### config.mk
export PLATFORM = ihp-sg13g2
export DESIGN_NAME = otp_emu_flat
export DESIGN_NICKNAME = d
export VERILOG_FILES = /design/src/rtl/otp_emu_if.sv /design/src/rtl/otp_emu.sv /design/src/flat_wrapper.sv
export SDC_FILE = /design/constraint.sdc
export NUM_CORES = 1
export LEC_CHECK = 0
export CAP_MARGIN = 20
export CORE_MARGIN = 35
export CORE_UTILIZATION = 65
export DETAILED_ROUTE_END_ITERATION = 8
export DONT_BUFFER_PORTS = 1
export HOLD_SLACK_MARGIN = 0.1
export PLACE_DENSITY_LB_ADDON = 0.1
export SLEW_MARGIN = 20
export SYNTH_ARGS = -nofsm -noshare
export SYNTH_HDL_FRONTEND = slang
export SYNTH_SLANG_ARGS = --single-unit
### constraint.sdc
create_clock -name clk -period 18.4 [get_ports clk]
set_clock_uncertainty 0.1 [all_clocks]
set_input_delay 0.92 -clock clk [delete_from_list [all_inputs] [get_ports clk]]
set_output_delay 0.92 -clock clk [all_outputs]
set_load 0.005 [all_outputs]
### src/rtl/otp_emu_if.sv
// Core-to-OTP macro pin bundle: the core drives requests (master), the fuse
// emulation answers with data, status and pulses (slave).
interface otp_emu_if #(
  parameter int AW = 6,
  parameter int DW = 8
);
  logic          otp_cs;
  logic          otp_read;
  logic          otp_prog;
  logic [AW-1:0] otp_addr;
  logic [DW-1:0] otp_dati;
  logic [DW-1:0] otp_dato;
  logic          otp_busy;
  logic          otp_rdvld;
  logic          otp_pdone;
  logic          otp_err;
  logic          otp_lock;

  modport master (
    output otp_cs, otp_read, otp_prog, otp_addr, otp_dati,
    input  otp_dato, otp_busy, otp_rdvld, otp_pdone, otp_err, otp_lock
  );

  modport slave (
    input  otp_cs, otp_read, otp_prog, otp_addr, otp_dati,
    output otp_dato, otp_busy, otp_rdvld, otp_pdone, otp_err, otp_lock
  );
endinterface

### src/rtl/otp_emu.sv
// Behavioural OTP fuse macro for FPGA builds: fixed-latency reads, timed
// bit-set-only program cycles, a lock fuse in the top word and a sticky error flag.
module otp_emu #(
  parameter int AW       = 6,
  parameter int DW       = 8,
  parameter int RD_LAT   = 2,
  parameter int PROG_CYC = 64
) (
  input logic       clk,
  input logic       rst,
  otp_emu_if.slave  bus
);
  localparam int            CW        = 16;
  localparam int            DEPTH     = 1 << AW;
  localparam logic [AW-1:0] LOCK_ADDR = {AW{1'b1}};

  typedef enum logic [1:0] {
    IDLE = 2'd0,
    READ = 2'd1,
    PROG = 2'd2,
    DONE = 2'd3
  } state_t;

  state_t        state_r;
  logic [DW-1:0] mem_r [DEPTH];
  logic [AW-1:0] addr_r;
  logic [DW-1:0] dati_r;
  logic [DW-1:0] dato_r;
  logic [CW-1:0] cnt_r;
  logic          rdvld_r;
  logic          pdone_r;
  logic          err_r;

  logic          lock_s;
  logic          rd_req_s;
  logic          pg_req_s;
  logic          bad_req_s;

  // Request decode and lock fuse tap
  always_comb begin
    lock_s    = mem_r[LOCK_ADDR][DW-1];
    rd_req_s  = bus.otp_cs & bus.otp_read & ~bus.otp_prog;
    pg_req_s  = bus.otp_cs & bus.otp_prog & ~bus.otp_read;
    bad_req_s = bus.otp_cs & bus.otp_read & bus.otp_prog;
  end

  // Access FSM, fuse array and registered status outputs
  always_ff @(posedge clk or posedge rst) begin
    if (rst) begin
      state_r <= IDLE;
      for (int i = 0; i < DEPTH; i++) begin
        mem_r[i] <= {DW{1'b0}};
      end
      addr_r  <= {AW{1'b0}};
      dati_r  <= {DW{1'b0}};
      dato_r  <= {DW{1'b0}};
      cnt_r   <= {CW{1'b0}};
      rdvld_r <= 1'b0;
      pdone_r <= 1'b0;
      err_r   <= 1'b0;
    end else begin
      rdvld_r <= 1'b0;
      pdone_r <= 1'b0;
      case (state_r)
        IDLE: begin
          if (bad_req_s) begin
            err_r <= 1'b1;
          end else if (rd_req_s) begin
            addr_r  <= bus.otp_addr;
            cnt_r   <= CW'(RD_LAT - 1);
            state_r <= READ;
          end else if (pg_req_s) begin
            // A blown lock fuse freezes the whole array, lock word included
            if (lock_s) begin
              err_r <= 1'b1;
            end else begin
              addr_r  <= bus.otp_addr;
              dati_r  <= bus.otp_dati;
              cnt_r   <= CW'(PROG_CYC - 1);
              state_r <= PROG;
            end
          end else begin
            state_r <= IDLE;
          end
        end
        READ: begin
          if (cnt_r == {CW{1'b0}}) begin
            dato_r  <= mem_r[addr_r];
            rdvld_r <= 1'b1;
            state_r <= IDLE;
          end else begin
            cnt_r <= cnt_r - CW'(1);
          end
        end
        PROG: begin
          if (!bus.otp_cs) begin
            err_r   <= 1'b1;
            state_r <= IDLE;
          end else if (cnt_r == {CW{1'b0}}) begin
            mem_r[addr_r] <= mem_r[addr_r] | dati_r;
            state_r       <= DONE;
          end else begin
            cnt_r <= cnt_r - CW'(1);
          end
        end
        DONE: begin
          pdone_r <= 1'b1;
          state_r <= IDLE;
        end
        default: begin
          state_r <= IDLE;
        end
      endcase
    end
  end

  assign bus.otp_dato  = dato_r;
  assign bus.otp_busy  = (state_r != IDLE);
  assign bus.otp_rdvld = rdvld_r;
  assign bus.otp_pdone = pdone_r;
  assign bus.otp_err   = err_r;
  assign bus.otp_lock  = lock_s;
endmodule

### src/flat_wrapper.sv
// flat-port wrapper written by rule: the top's interface ports become plain ports
module otp_emu_flat 
#(
  parameter int AW       = 6,
  parameter int DW       = 8,
  parameter int RD_LAT   = 2,
  parameter int PROG_CYC = 64
)
  (clk, rst, bus_otp_cs, bus_otp_read, bus_otp_prog, bus_otp_addr, bus_otp_dati, bus_otp_dato, bus_otp_busy, bus_otp_rdvld, bus_otp_pdone, bus_otp_err, bus_otp_lock);
  otp_emu_if #(.AW(AW), .DW(DW)) bus_i ();
  input logic clk;
  input logic rst;
  input wire logic [$bits(bus_i.otp_cs)-1:0] bus_otp_cs;
  input wire logic [$bits(bus_i.otp_read)-1:0] bus_otp_read;
  input wire logic [$bits(bus_i.otp_prog)-1:0] bus_otp_prog;
  input wire logic [$bits(bus_i.otp_addr)-1:0] bus_otp_addr;
  input wire logic [$bits(bus_i.otp_dati)-1:0] bus_otp_dati;
  output wire logic [$bits(bus_i.otp_dato)-1:0] bus_otp_dato;
  output wire logic [$bits(bus_i.otp_busy)-1:0] bus_otp_busy;
  output wire logic [$bits(bus_i.otp_rdvld)-1:0] bus_otp_rdvld;
  output wire logic [$bits(bus_i.otp_pdone)-1:0] bus_otp_pdone;
  output wire logic [$bits(bus_i.otp_err)-1:0] bus_otp_err;
  output wire logic [$bits(bus_i.otp_lock)-1:0] bus_otp_lock;
  assign bus_i.otp_cs = bus_otp_cs;
  assign bus_i.otp_read = bus_otp_read;
  assign bus_i.otp_prog = bus_otp_prog;
  assign bus_i.otp_addr = bus_otp_addr;
  assign bus_i.otp_dati = bus_otp_dati;
  assign bus_otp_dato = bus_i.otp_dato;
  assign bus_otp_busy = bus_i.otp_busy;
  assign bus_otp_rdvld = bus_i.otp_rdvld;
  assign bus_otp_pdone = bus_i.otp_pdone;
  assign bus_otp_err = bus_i.otp_err;
  assign bus_otp_lock = bus_i.otp_lock;
  otp_emu #(.AW(AW), .DW(DW), .RD_LAT(RD_LAT), .PROG_CYC(PROG_CYC)) u_core (.clk(clk), .rst(rst), .bus(bus_i));
endmodule
After elaboration in Yosys (flattened, before gate mapping)
Index checks and enable logic that the tools add are counted.
{ "word_totals": {"word_cells": 149, "in_bits": 19, "ff_bits": 555} }
{ "classes": {"reduce_logical": 14, "mux": 33, "eq_ne": 15, "addsub": 1, "bitwise_logic": 12, "order_cmp": 2} }
{ "op_table": {"columns": ["cell", "count"], "rows": [
  ["bitwise mux 512 bit", 1],
  ["two-way mux 16 bit", 6],
  ["binary-select mux 8 bit (select 6 bit)", 1],
  ["demux 8 bit (select 6 bit)", 1],
  ["case mux 16 bit (3 select lines)", 1],
  ["two-way mux 8 bit", 3],
  ["two-way mux 6 bit", 3],
  ["zero test 16 bit", 1],
  ["subtractor 16 x 1 -> 16 bit (second input constant)", 1],
  ["AND reduction 5 bit", 3],
  ["two-way mux 2 bit", 7],
  ["inequality test 3 x 1 -> 1 bit (second input constant)", 3],
  ["two-way mux 1 bit", 8],
  ["inequality test 2 bit (second input constant)", 4],
  ["OR 8 bit", 1],
  ["case mux 2 bit (4 select lines)", 1],
  ["AND reduction 4 bit", 2],
  [">= comparator 7 bit (second input constant)", 1],
  ["< comparator 7 x 1 -> 1 bit (second input constant)", 1],
  ["NOT 6 -> 7 bit", 1],
  ["inequality test 3 bit (second input constant)", 2],
  ["nonzero test 2 bit", 3],
  ["AND 1 bit", 5],
  ["NOT 1 bit", 5],
  ["11 further kinds", 12]
]} }

Longest topological paths before layout
Gate-level depths: netlist (run 1).
{ "logic_depth": {"depth_word": 6, "depth_mapped": 12} }

Worst setup path before layout (run 1)
OpenSTA, ideal clock, no wires.
{ "synth_path": {"path_type": "input -> register", "start": "input port bus_otp_cs", "end": "register u_core.mem_r[246] (netlist bit)", "setup_time_ps": 122, "stages": 10, "path_slack_ps": 16284, "n_path_buf": 5, "arrival_time_ps": 1894, "cell_sequence": "buf_2 > nand2b_1 > nor2_1 > buf_2 > nand4_1 > buf_4 > nor3_2 > buf_8 > buf_16 > mux2_1"} }
{ "synth_via": {"elab_chain_len": 1} }
{ "synth_lines": {"columns": ["item", "line_no", "rtl"], "rows": [
  ["start: declaration", "flat_wrapper.sv:13", "input wire logic [$bits(bus_i.otp_cs)-1:0] bus_otp_cs;"],
  ["AND reduction 3 bit (no line)", null, null],
  ["end signal: indexed assignment", "otp_emu.sv:52", "mem_r[i] <= {DW{1'b0}};"],
  ["end signal: indexed assignment", "otp_emu.sv:100", "mem_r[addr_r] <= mem_r[addr_r] | dati_r;"],
  ["end: declaration", "otp_emu.sv:25", "logic [DW-1:0] mem_r [DEPTH];"]
]} }
No other way between the ends.
A chain may end at the register's enable or synchronous reset.

Worst setup path after layout (run 1)
{ "layout_path": {"start": "register u_core.addr_r[2]", "end": "register u_core.mem_r[260] (netlist bit)"} }
{ "layout_via": {"elab_chain_len": 6, "elab_cells_between_ends": 11} }
{ "layout_lines": {"columns": ["item", "line_no", "rtl"], "rows": [
  ["start: declaration", "otp_emu.sv:26", "logic [AW-1:0] addr_r;"],
  ["start signal: assignment", "otp_emu.sv:54", "addr_r <= {AW{1'b0}};"],
  ["start signal: assignment", "otp_emu.sv:69", "addr_r <= bus.otp_addr;"],
  ["start signal: assignment", "otp_emu.sv:77", "addr_r <= bus.otp_addr;"],
  ["NOT 6 -> 7 bit (not written as such) (*)", "otp_emu.sv:100", null],
  [">= comparator 7 bit (not written as such) (tied with other cells)", "otp_emu.sv:100", null],
  ["logical AND 1 bit (not written as such) or two-way mux 8 bit (tied branches)", "otp_emu.sv:100", null],
  ["two-way mux 8 bit (not written as such)", "otp_emu.sv:100", null],
  ["demux 8 bit (select 6 bit) or OR 8 bit (tied branches)", "otp_emu.sv:100", null],
  ["bitwise mux 512 bit (*)", "otp_emu.sv:100", null]
]} }
Every way passes the cells marked *; elsewhere a longest branch is shown, timed or not. The select of a mux whose other input is x is not followed.

==> metrics.csv, run 1 <==
stage;metric;value;unit
clock_tree;cts bufs inserted;87;
global_routing;vias in the first global route;21423;
placement;GP Congestion;0.510;
logic_synthesis;syn_nets;2753;
floorplan;Starting Density;66.4;%
setup_path;CP Capture Type;flop;
pwr;Max rail drop VDD;1360;µV
setup_path;Worst path top cell family by delay;buffers and inverters;
sta;Tmin final;3.52;ns
layout;Layout area overhead;2.55;%
logic_synthesis;Mapped Cells;2734;
sta;Hold Violations, Final;0;
placement;dpl ws;14.90;ns
setup_path;flop2flop setup slack;14.88;ns
drt;WL final;109;mm
sta;crit share post-route;19.1;%
logic_synthesis;synth top area cells;dfrbpq_1 (53%), a21oi_1 (9.2%), nor2_1 (7.8%), buf_8 (6.7%), mux2_1 (5.6%);
setup_path;Most common cell on crit path;buf_1;
global_routing;antenna violations before repair;1;
outcome;failing checks;max-fanout violations;
clock_tree;CTS tree;built;
clock_tree;H-tree levels;4;
floorplan;core area;0.0776;mm²
drt;initial DRC count;1591;
setup_path;worst path buffer plus inverter count;7;
floorplan;I/O pins;32;
clock_tree;clock-pin slew on the worst setup and hold paths;0.02;ns
sta;RSZ-0062 raised after global routing;false;
clock_tree;clk buf depth;3;
global_routing;largest net degree at the start of global routing;17;
layout;most frequent cells in the layout;dfrbpq_1 (555), nor2_1 (553), a21oi_1 (525), buf_1 (365), mux2_1 (160);
clock_tree;number of gates resized after CTS;0;
placement;Final HPWL DP;81.6;mm
sta;actual transition at the worst max-transition pin;0.864;ns
setup_path;Levels on crit path;13;
drt;via count;21604;
drt;# DRC;0;
setup_path;Arr. time, crit path;3.61;ns
layout;most common cell after layout, fill and taps aside;dfrbpq_1;
setup_path;Setup crit start kind;flop;
global_routing;global-route usage over all layers;11.3;%
pwr;sw frac;25.7;%
setup_path;critical setup path kind;reg2reg;
logic_synthesis;Distinct cells, synth;37;
placement;Post-Place Cell Area;0.0484;mm²
logic_synthesis;share of the synthesized area in the top cell type;52.8;%
worst_hold_path;worst hold path class;reg2reg;
logic_synthesis;#FFs+latches synth;555;
setup_path;R2R depth;13;
logic_synthesis;Ys Warns;1;
layout;Final Cell Area;0.0528;mm²
clock_tree;Worst-Skew Late Latency;0.33;ns
pwr;cell-internal power;2.69;mW
drt;WL/cell;38.2;µm
pwr;Psw;932;µW
logic_synthesis;cell taking the most area after synthesis;dfrbpq_1;
floorplan;Rows;73;
layout;share of cells above drive strength 1;4.96;%
sta;max-fanout violation count;1;
clock_tree;Clock Sinks;555;
sta;slew margin rel.;65.5;%
clock_tree;hold buffers post-CTS;0;
layout;fin nets;2875;
setup_path;critical path's slowest cell;and4_1;
logic_synthesis;Synth Flop Type;dfrbpq_1;
sta;worst hold margin;0.198;ns
setup_path;Worst Path Required;18.49;ns
logic_synthesis;Seq/Total Area, Yosys;52.8;%
pwr;PwrDens;68.6;mW/mm²
layout;ANT cells;0;
setup_path;CP peak stage delay;0.43;ns
drt;post-route ant nets;0;
floorplan;# Taps;0;
sta;final max-slew violation count;0;
pwr;Pleak;1900;nW
pwr;Comb power frac;21.2;%
sta;FMAX;284;MHz
worst_hold_path;hold depth;2;
drt;vias per inst;7.54;
sta;Final setup viols;0;
floorplan;die footprint;0.124;mm²
placement;Port Buffers;0;
global_routing;GRT overflow;0;
pwr;clock power share;31.7;%
pwr;Flop pwr share;47.1;%
clock_tree;postcts setup bufs;0;
setup_path;critical-path cell list;buf_1, buf_1, buf_1, buf_1, buf_1, buf_1, mux2_1, a22oi_1, nand4_1, a22oi_1, and4_1, buf_1, a21oi_1;
sta;setup ws final;14.88;ns
job;max-cap violation count;0;
floorplan;Die Y;352;µm
sta;TNS Setup;0;ns
outcome;outcome;finished, violations left;
logic_synthesis;mapped cell area;0.0515;mm²
setup_path;Crit Path Max Fanout;8;
drt;First-pass DRT Iterations;5;
global_routing;global-route wire length before repair;163;mm
logic_synthesis;syn_area_per_cell;18.8;µm²
floorplan;die width;352;µm
clock_tree;Root Buffer;buf_16;
==> Yosys cell counts (all sizes together) (17+ instances only) <==
library cell and n:
and2 20, mux2 160, nand2 37, nor3 29, a22oi 91, nand2b 38
a21o 17, buf 332, a21oi 525, nor2 583, o21ai 80, dfrbpq 555
or2 17, nand3 38, inv 44, a221oi 45, mux4 26, nor2b 31
==> final cells by class <==
class | count | area [µm²]
inverters | 44 | 247
clock buffers | 98 | 4450
multi-input cells | 1803 | 18300
flip-flops and latches | 555 | 27200
repair buffers | 365 | 2650
fillers | 3497 | 24800
==> state kept, by name, summed over array words and instances (netlist names) <==
register	count
u_core.bus.otp_lock	1
u_core.bus.otp_dato	8
u_core.cnt_r	16
u_core.state_r	2
u_core.bus.otp_rdvld	1
u_core.bus.otp_err	1
u_core.addr_r	6
u_core.mem_r	511
u_core.bus.otp_pdone	1
u_core.dati_r	8
==> metrics by stage <==
| stage | total power [mW] | std cells | util [%] |
|---|---|---|---|
| 2_1_floorplan | 2.41 | 2734 | - |
| 3_3_place_gp | 2.46 | 2767 | 62.3 |
| 3_5_place_dp | 2.47 | 2767 | 62.3 |
| 4_1_cts | 3.60 | 2865 | 68.1 |
| 5_1_grt | 3.71 | 2865 | 68.1 |
| 6_report | 3.62 | 2865 | 68.1 |
==> worst register-to-register path, stage delays in order, from the launching register on <==
cell,delay (ns)
dfrbpq_1,0.30
buf_1,0.25
buf_1,0.26
buf_1,0.23
buf_1,0.22
buf_1,0.25
buf_1,0.26
mux2_1,0.22
a22oi_1,0.12
nand4_1,0.22
a22oi_1,0.17
and4_1,0.43
buf_1,0.26
a21oi_1,0.11
==> power by group through the flow <==
stage                     combinational [mW]  sequential [mW]  clock (mW)
after floorplan                        0.671             1.74           0
after global placement                 0.743             1.72           0
after detailed placement               0.747             1.72           0
after CTS                              0.751             1.71        1.14
after global routing                   0.815             1.71        1.19
final                                  0.770             1.71        1.15
==> routing by layer <==
metal   share of wire [%]  up-vias  routed length [µm]  track usage (%)
Metal3                 48      846               52400             19.5
Metal1                  -    10094                   -                -
Metal5               0.24        -                 260                0
Metal2                 46    10622               50800             25.9
Metal4                5.5       42                6020            0.539
==> worst paths after layout <==
check                                              start                       endpoint
hold / removal             u_core.mem_r[451]$_DFFE_PP0P_  u_core.mem_r[451]$_DFFE_PP0P_
setup / recovery            u_core.addr_r[2]$_DFFE_PP0P_  u_core.mem_r[260]$_DFFE_PP0P_
min in group asynchronous                            rst  u_core.mem_r[440]$_DFFE_PP0P_
setup reg to reg            u_core.addr_r[2]$_DFFE_PP0P_  u_core.mem_r[260]$_DFFE_PP0P_
max in group asynchronous                            rst    u_core.cnt_r[4]$_DFFE_PP0P_
hold reg to reg            u_core.mem_r[451]$_DFFE_PP0P_  u_core.mem_r[451]$_DFFE_PP0P_
==> cells by family after synthesis <==
logic type,count (synthesis),share of synthesized area [%]
flops,555,52.8
buf+inv,376,11.7
mux,186,7.56
xor+xnor,2,0.0563
compound gates,758,14.3
simple gates,857,13.7
Power figures use the tool's default switching activity.
==> inputs of run 2 (changes only) <==
CORE_UTILIZATION = 57   (was 65)
clock period = 3.2 ns   (was 18.4 ns; I/O delays follow)
==> run 2 against run 1 <==
The flow still finishes with violations (max-fanout violations). Combinational power grew to 6.1 times the previous value. Total power grew to 5.8 times the previous value. Worst hold slack worse by 0.030 ns.
==> metrics.csv, run 2 (same netlist as run 1, synthesis figures left out) <==
stage;metric;value;unit;change
outcome;outcome;finished, violations left;;
outcome;failing checks;max-fanout violations;;
global_routing;global-route usage over all layers;10.7;%;-0.66 points
global_routing;antenna violations before repair;0;;-1
clock_tree;Worst-Skew Late Latency;0.34;ns;about the same
floorplan;die footprint;0.137;mm²;+11%
setup_path;R2R Path Start;u_core.addr_r[0]$_DFFE_PP0P_;;
global_routing;GRT overflow;0;;unchanged
clock_tree;clk buf depth;3;;unchanged
floorplan;Rows;78;;+6.8%
placement;dpl ws;0.522;ns;-14.37 ns
sta;final max-slew violation count;0;;unchanged
setup_path;Arr. time, crit path;2.88;ns;-0.73 ns
setup_path;CP peak stage delay;0.55;ns;+0.12 ns
worst_hold_path;Min-Delay Startpoint;bus_otp_cs;;
layout;top flop regs;u_core.mem_r (511), u_core.cnt_r (16);;
setup_path;critical path's slowest cell;nor2_1;;
sta;setup ws final;0.424;ns;-14.45 ns
floorplan;I/O pins;32;;unchanged
drt;via count;21560;;-0.20%
pwr;Max rail drop VDD;10300;µV;+660%
setup_path;Most common cell on crit path;buf_1;;
layout;ANT cells;0;;unchanged
clock_tree;number of gates resized after CTS;0;;unchanged
drt;First-pass DRT Iterations;5;;unchanged
sta;FMAX;360;MHz;+27%
setup_path;Worst Path Required;3.31;ns;-15.18 ns
placement;Port Buffers;0;;unchanged
pwr;PwrDens;394;mW/mm²;+470%
sta;Tmin final;2.78;ns;-0.747 ns
sta;worst hold margin;0.169;ns;-0.0295 ns
layout;most frequent cells in the layout;dfrbpq_1 (555), nor2_1 (553), a21oi_1 (525), buf_1 (360), mux2_1 (160);;
placement;GP Congestion;0.496;;-2.7%
drt;post-route ant nets;0;;unchanged
drt;vias per inst;7.35;;-2.5%
sta;max-fanout violation count;1;;unchanged
worst_hold_path;worst hold path class;in2reg;;
sta;RSZ-0062 raised after global routing;false;;
drt;# DRC;0;;unchanged
layout;most common cell after layout, fill and taps aside;dfrbpq_1;;
setup_path;Setup crit start kind;flop;;
placement;Final HPWL DP;86.2;mm;+5.6%
clock_tree;clock-pin slew on the worst setup and hold paths;0.03;ns;about the same
pwr;Pleak;2540;nW;+34%
clock_tree;Root Buffer;buf_16;;
floorplan;Starting Density;58.2;%;-8.2 points
setup_path;Crit Path Max Fanout;8;;unchanged
setup_path;worst path buffer plus inverter count;3;;-4
sta;TNS Setup;0;ns;unchanged
drt;WL final;115;mm;+5.2%
drt;WL/cell;39.3;µm;+2.8%
setup_path;critical-path cell list;buf_1, buf_1, nand2b_2, nor2_2, nand2_1, nor2_1, buf_1, nor2_1, a21oi_1;;
setup_path;Worst path top cell family by delay;simple AND/OR/NAND/NOR gates;;
global_routing;global-route wire length before repair;168;mm;+3.6%
layout;FF+latch area;0.0272;mm²;unchanged
layout;fillcell total;4390;;+26%
clock_tree;postcts setup bufs;0;;unchanged
clock_tree;hold buffers post-CTS;22;;+22
drt;initial DRC count;1316;;-17%
layout;Reg with most FFs;u_core.mem_r;;
sta;Final setup viols;0;;unchanged
job;max-cap violation count;0;;unchanged
floorplan;# Taps;0;;unchanged
floorplan;Die Y;371;µm;+5.4%
floorplan;die width;371;µm;+5.4%
global_routing;largest net degree at the start of global routing;17;;unchanged
floorplan;core area;0.0886;mm²;+14%
sta;Hold Violations, Final;0;;unchanged
layout;share of cells above drive strength 1;6.61;%;+1.7 points
setup_path;Setup crit start;u_core.addr_r[0]$_DFFE_PP0P_;;
clock_tree;cts bufs inserted;87;;unchanged
clock_tree;Clock Sinks;555;;unchanged
sta;slew margin rel.;65.9;%;+0.39 points
clock_tree;CTS tree;built;;
global_routing;vias in the first global route;21723;;+1.4%
layout;max FFs per register;511;;unchanged
setup_path;critical setup path kind;reg2reg;;
sta;actual transition at the worst max-transition pin;0.855;ns;-0.00973 ns
layout;fin nets;2943;;+2.4%
clock_tree;H-tree levels;4;;unchanged
sta;crit share post-route;86.8;%;+68 points
setup_path;CP Capture Type;flop;;
layout;area of the multi-input gates;0.0183;mm²;unchanged
layout;Layout area overhead;4.18;%;
-- run 2: cell count changes in the layout (fill, tap and decap cells not counted) --
cell | before | now
buf_2 | 0 | 45
dlygate4sd3_1 | 0 | 22
buf_1 | 365 | 360
buf_4 | 0 | 4
buf_8 | 0 | 2
inv_1 | 42 | 41
inv_4 | 1 | 2
-- run 2: worst paths after layout --
check,cells past startpoint,endpoint,slack [ns]
min,4,u_core.cnt_r[3]$_DFFE_PP0P_,0.17
max reg2reg,9,u_core.mem_r[146]$_DFFE_PP0P_,0.42
max in group asynchronous,6,u_core.mem_r[453]$_DFFE_PP0P_,1.59
min reg2reg,2,u_core.bus.otp_err$_DFFE_PP0P_,0.20
max,9,u_core.mem_r[146]$_DFFE_PP0P_,0.42
min in group asynchronous,3,u_core.mem_r[33]$_DFFE_PP0P_,0.53
-- run 2: layout make-up --
| class | count | share of cell area [%] |
|---|---|---|
| Multi-Input combinational cell | 1803 | 34.1 |
| Sequential cell | 555 | 50.7 |
| Clock buffer | 98 | 8.28 |
| Timing Repair Buffer | 433 | 6.49 |
| Inverter | 44 | 0.470 |
-- run 2: power by group --
group	total, mW	switching, mW	internal [mW]
Clock	6.62	2.18	4.44
Sequential	9.81	0.182	9.63
Combinational	4.69	3.12	1.57
-- run 2: per-stage QoR --
step | power [mW] | utilization (%) | std cells | area (µm²)
global route | 21.7 | 60.6 | 2933 | 53700
global placement | 14.4 | 55.2 | 2813 | 48900
CTS | 21.0 | 60.6 | 2933 | 53700
floorplan | 13.7 | - | 2734 | 51500
finish | 21.1 | 60.6 | 2933 | 53700
detailed placement | 14.4 | 55.2 | 2813 | 48900
-- run 2: worst register-to-register path: cells and delay by family (launching register included) --
family | cells | stage delay [ns]
and+or+nand+nor | 5 | 1.50
buffers and inverters | 3 | 0.74
DFF | 1 | 0.23
AOI/OAI and AO/OA | 1 | 0.08
-- run 2: layer usage --
layer   GRT usage [%]  wire (µm)
Metal2           24.4      55100
Metal3           18.6      55300
Metal4          0.212       4390
Metal5          0.101        367
==> inputs of run 3 (changes only) <==
ABC_AREA = 1   (was unset)
CORE_ASPECT_RATIO = 0.7   (was unset)
CORE_UTILIZATION = 56   (was 57)
==> run 3 against run 2 <==
Largest cell class unchanged. Routed wire length increased by 12%. Critical path depth increased by 6. Largest power group unchanged. The run still ends with max-fanout violations unresolved. Non-clock buffer count increased by 167. Utilization increased by 2.8 points. Flip-flop and latch count unchanged. Global-route usage increased by 1.1 points. Clock-buffer cell count unchanged.
==> metrics.csv, run 3 <==
stage;metric;value;unit;change
outcome;outcome;finished, violations left;;
outcome;failing checks;max-fanout violations;;
global_routing;GRT overflow;0;;unchanged
drt;WL final;129;mm;+12%
drt;vias per inst;7.10;;-3.4%
sta;worst hold margin;0.186;ns;+0.0175 ns
floorplan;die footprint;0.138;mm²;+0.22%
logic_synthesis;Synth Flop Type;dfrbpq_1;;
floorplan;Rows;65;;-17%
floorplan;# Taps;0;;unchanged
layout;FF+latch area;0.0272;mm²;unchanged
logic_synthesis;Seq/Total Area, Yosys;53.9;%;+1.1 points
placement;DP Cell Count;3414;;+21%
clock_tree;cts bufs inserted;87;;unchanged
clock_tree;H-tree levels;4;;unchanged
layout;area of the multi-input gates;0.0189;mm²;+3.0%
pwr;Pleak;2350;nW;-7.1%
logic_synthesis;top cells by count, synth;nand2_1 (1141), nand3_1 (603), dfrbpq_1 (555);;
clock_tree;Root Buffer;buf_16;;
drt;DR WL Metal3;62.5;mm;+13%
sta;final max-slew violation count;0;;unchanged
logic_synthesis;#FFs+latches synth;555;;unchanged
logic_synthesis;most common cell in the synthesized netlist;nand2_1;;
drt;WL Metal2;57.4;mm;+4.3%
layout;most frequent cells in the layout;nand2_1 (1141), nand3_1 (603), dfrbpq_1 (555), buf_1 (467), a22oi_1 (241);;
pwr;PnR Total Power;19.7;mW;-6.6%
job;max-cap violation count;0;;unchanged
sta;RSZ-0062 raised after global routing;false;;
floorplan;Starting Density;57.3;%;-0.89 points
layout;share of cells above drive strength 1;6.30;%;-0.32 points
layout;Layout Cells excl Fill;3541;;+21%
drt;# DRC;0;;unchanged
sta;actual transition at the worst max-transition pin;0.719;ns;-0.135 ns
layout;top flop regs;u_core.mem_r (511), u_core.cnt_r (16);;
sta;slew margin rel.;71.3;%;+5.4 points
floorplan;core area;0.0881;mm²;-0.56%
layout;fillcell total;4430;;+0.91%
clock_tree;CTS tree;built;;
floorplan;I/O pins;32;;unchanged
floorplan;die width;429;µm;+16%
sta;Tmin final;2.95;ns;+0.174 ns
layout;most common cell after layout, fill and taps aside;nand2_1;;
clock_tree;Clock Sinks;555;;unchanged
sta;FMAX;339;MHz;-5.9%
layout;fin nets;3551;;+21%
layout;max FFs per register;511;;unchanged
global_routing;largest net degree at the start of global routing;17;;unchanged
sta;Hold Violations, Final;0;;unchanged
logic_synthesis;Ys Warns;1;;unchanged
placement;GP Congestion;0.496;;+0.10%
setup_path;flop2flop setup slack;0.25;ns;-0.17 ns
setup_path;Arr. time, crit path;3.05;ns;+0.17 ns
layout;ANT cells;0;;unchanged
drt;initial DRC count;1817;;+38%
pwr;PwrDens;353;mW/mm²;-10%
sta;max-fanout violation count;1;;unchanged
logic_synthesis;Distinct cells, synth;24;;-35%
sta;setup ws final;0.250;ns;-0.174 ns
placement;Final HPWL DP;95.9;mm;+11%
logic_synthesis;Mapped Cells;3185;;+16%
drt;First-pass DRT Iterations;5;;unchanged
drt;via count;25157;;+17%
logic_synthesis;cell taking the most area after synthesis;dfrbpq_1;;
setup_path;critical setup path kind;reg2reg;;
global_routing;global-route wire length before repair;191;mm;+13%
layout;Layout area overhead;10.7;%;
clock_tree;clock-pin slew on the worst setup and hold paths;0.02;ns;about the same
global_routing;antenna violations before repair;0;;unchanged
placement;dpl ws;-0.0486;ns;-0.571 ns
drt;WL/cell;36.4;µm;-7.3%
logic_synthesis;synth top area cells;dfrbpq_1 (54%), nand2_1 (16%), nand3_1 (11%), a22oi_1 (5.2%), buf_8 (3.0%);;
logic_synthesis;mapped cell area;0.0504;mm²;-2.1%
global_routing;global-route usage over all layers;11.8;%;+1.1 points
global_routing;vias in the first global route;24760;;+14%
setup_path;CP Capture Type;flop;;
floorplan;Die Y;321;µm;-13%
logic_synthesis;syn_area_per_cell;15.8;µm²;-16%
setup_path;Setup crit start kind;flop;;
pwr;Max rail drop VDD;13300;µV;+29%
clock_tree;clk buf depth;3;;unchanged
layout;Core Util, Final;63.4;%;+2.8 points
logic_synthesis;syn_nets;3204;;+16%
sta;Final setup viols;0;;unchanged
sta;crit share post-route;92.2;%;+5.4 points
worst_hold_path;worst hold path class;reg2reg;;
placement;Port Buffers;0;;unchanged
logic_synthesis;share of the synthesized area in the top cell type;53.9;%;+1.1 points
clock_tree;Worst-Skew Late Latency;0.33;ns;about the same
drt;post-route ant nets;0;;unchanged
drt;DR WL Metal4;8.46;mm;+93%
layout;Reg with most FFs;u_core.mem_r;;
setup_path;Worst Path Required;3.30;ns;about the same
setup_path;Crit Path Max Fanout;8;;unchanged
run 3: cell types whose count changed in the layout (fill, tap and decap cells not counted), sizes merged, moves of 26 or more:
cell	delta
nand3	+565
mux2	-160
a21oi	-495
o21ai	-43
a221oi	-45
nand2	+1105
mux4	-26
nor2	-544
a22oi	+150
nand4	+47
nand2b	-36
buf	+165
run 3: path summary, 6_finish.rpt:
kind,depth (start not counted),end,from
max in group asynchronous,6,u_core.mem_r[373]$_DFFE_PP0P_,rst
min in group asynchronous,3,u_core.mem_r[404]$_DFFE_PP0P_,rst
worst min-delay path,2,u_core.mem_r[56]$_DFFE_PP0P_,u_core.mem_r[56]$_DFFE_PP0P_
worst min register to register,2,u_core.mem_r[56]$_DFFE_PP0P_,u_core.mem_r[56]$_DFFE_PP0P_
worst max register to register,15,u_core.mem_r[343]$_DFFE_PP0P_,u_core.addr_r[1]$_DFFE_PP0P_
worst max-delay path,15,u_core.mem_r[343]$_DFFE_PP0P_,u_core.addr_r[1]$_DFFE_PP0P_
run 3: repair_timing:
action / CTS / global route
pin swaps: 2 / 1
setup buffers: 5 / 0
endpoints found under the hold margin: 30 / 0
setup endpoints to repair: 42 / 9
hold buffers: 24 / 0
gates resized for setup: 0 / 2
run 3: power by group:
part | internal (mW) | total [mW] | switching, mW
sequential | 9.66 | 9.76 | 0.0959
combinational | 0.765 | 3.35 | 2.58
clock | 4.44 | 6.63 | 2.19
total | 14.9 | 19.7 | 4.87
run 3: routing by layer:
layer	global-route usage (%)	vias up	part of all wire, %
Metal1	-	11845	-
Metal5	0	-	0.38
Metal4	0.613	42	6.6
Metal3	20.9	1232	49
Metal2	26.2	12038	45
run 3: cell families (layout without fill, tap and decap cells):
group	after synthesis	after routing	synth area share (%)
xor+xnor	5	5	0.144
flops	555	555	53.9
simple gates	1927	1927	30.8
compound gates	308	308	6.39
buf+inv	390	746	8.75
run 3: per-stage QoR:
| step | TNS [ns] | area, µm² |
|---|---|---|
| 2_1_floorplan | 0 | 50500 |
| 3_3_place_gp | -1.30 | 50900 |
| 3_5_place_dp | -0.536 | 50900 |
| 4_1_cts | 0 | 55800 |
| 5_1_grt | 0 | 55800 |
| 6_report | 0 | 55800 |
run 3: area by class of cell:
type / count / share of cell area (%)
clock buffers: 98 / 7.96
inverters: 48 / 0.481
multi-input cells: 2240 / 33.8
flip-flops and latches: 555 / 48.7
repair buffers: 600 / 9.11
run 3: critical path, cell delays in order (launching register included):
cell	delay (ns)
dfrbpq_1	0.23
inv_1	0.12
nand3_1	0.13
inv_1	0.25
buf_2	0.22
buf_1	0.18
a22oi_1	0.12
nand4_1	0.15
nand2_1	0.15
nand2_1	0.15
nor3_1	0.15
nand3_1	0.37
buf_8	0.20
buf_1	0.17
nand3_1	0.08
nand2_1	0.06
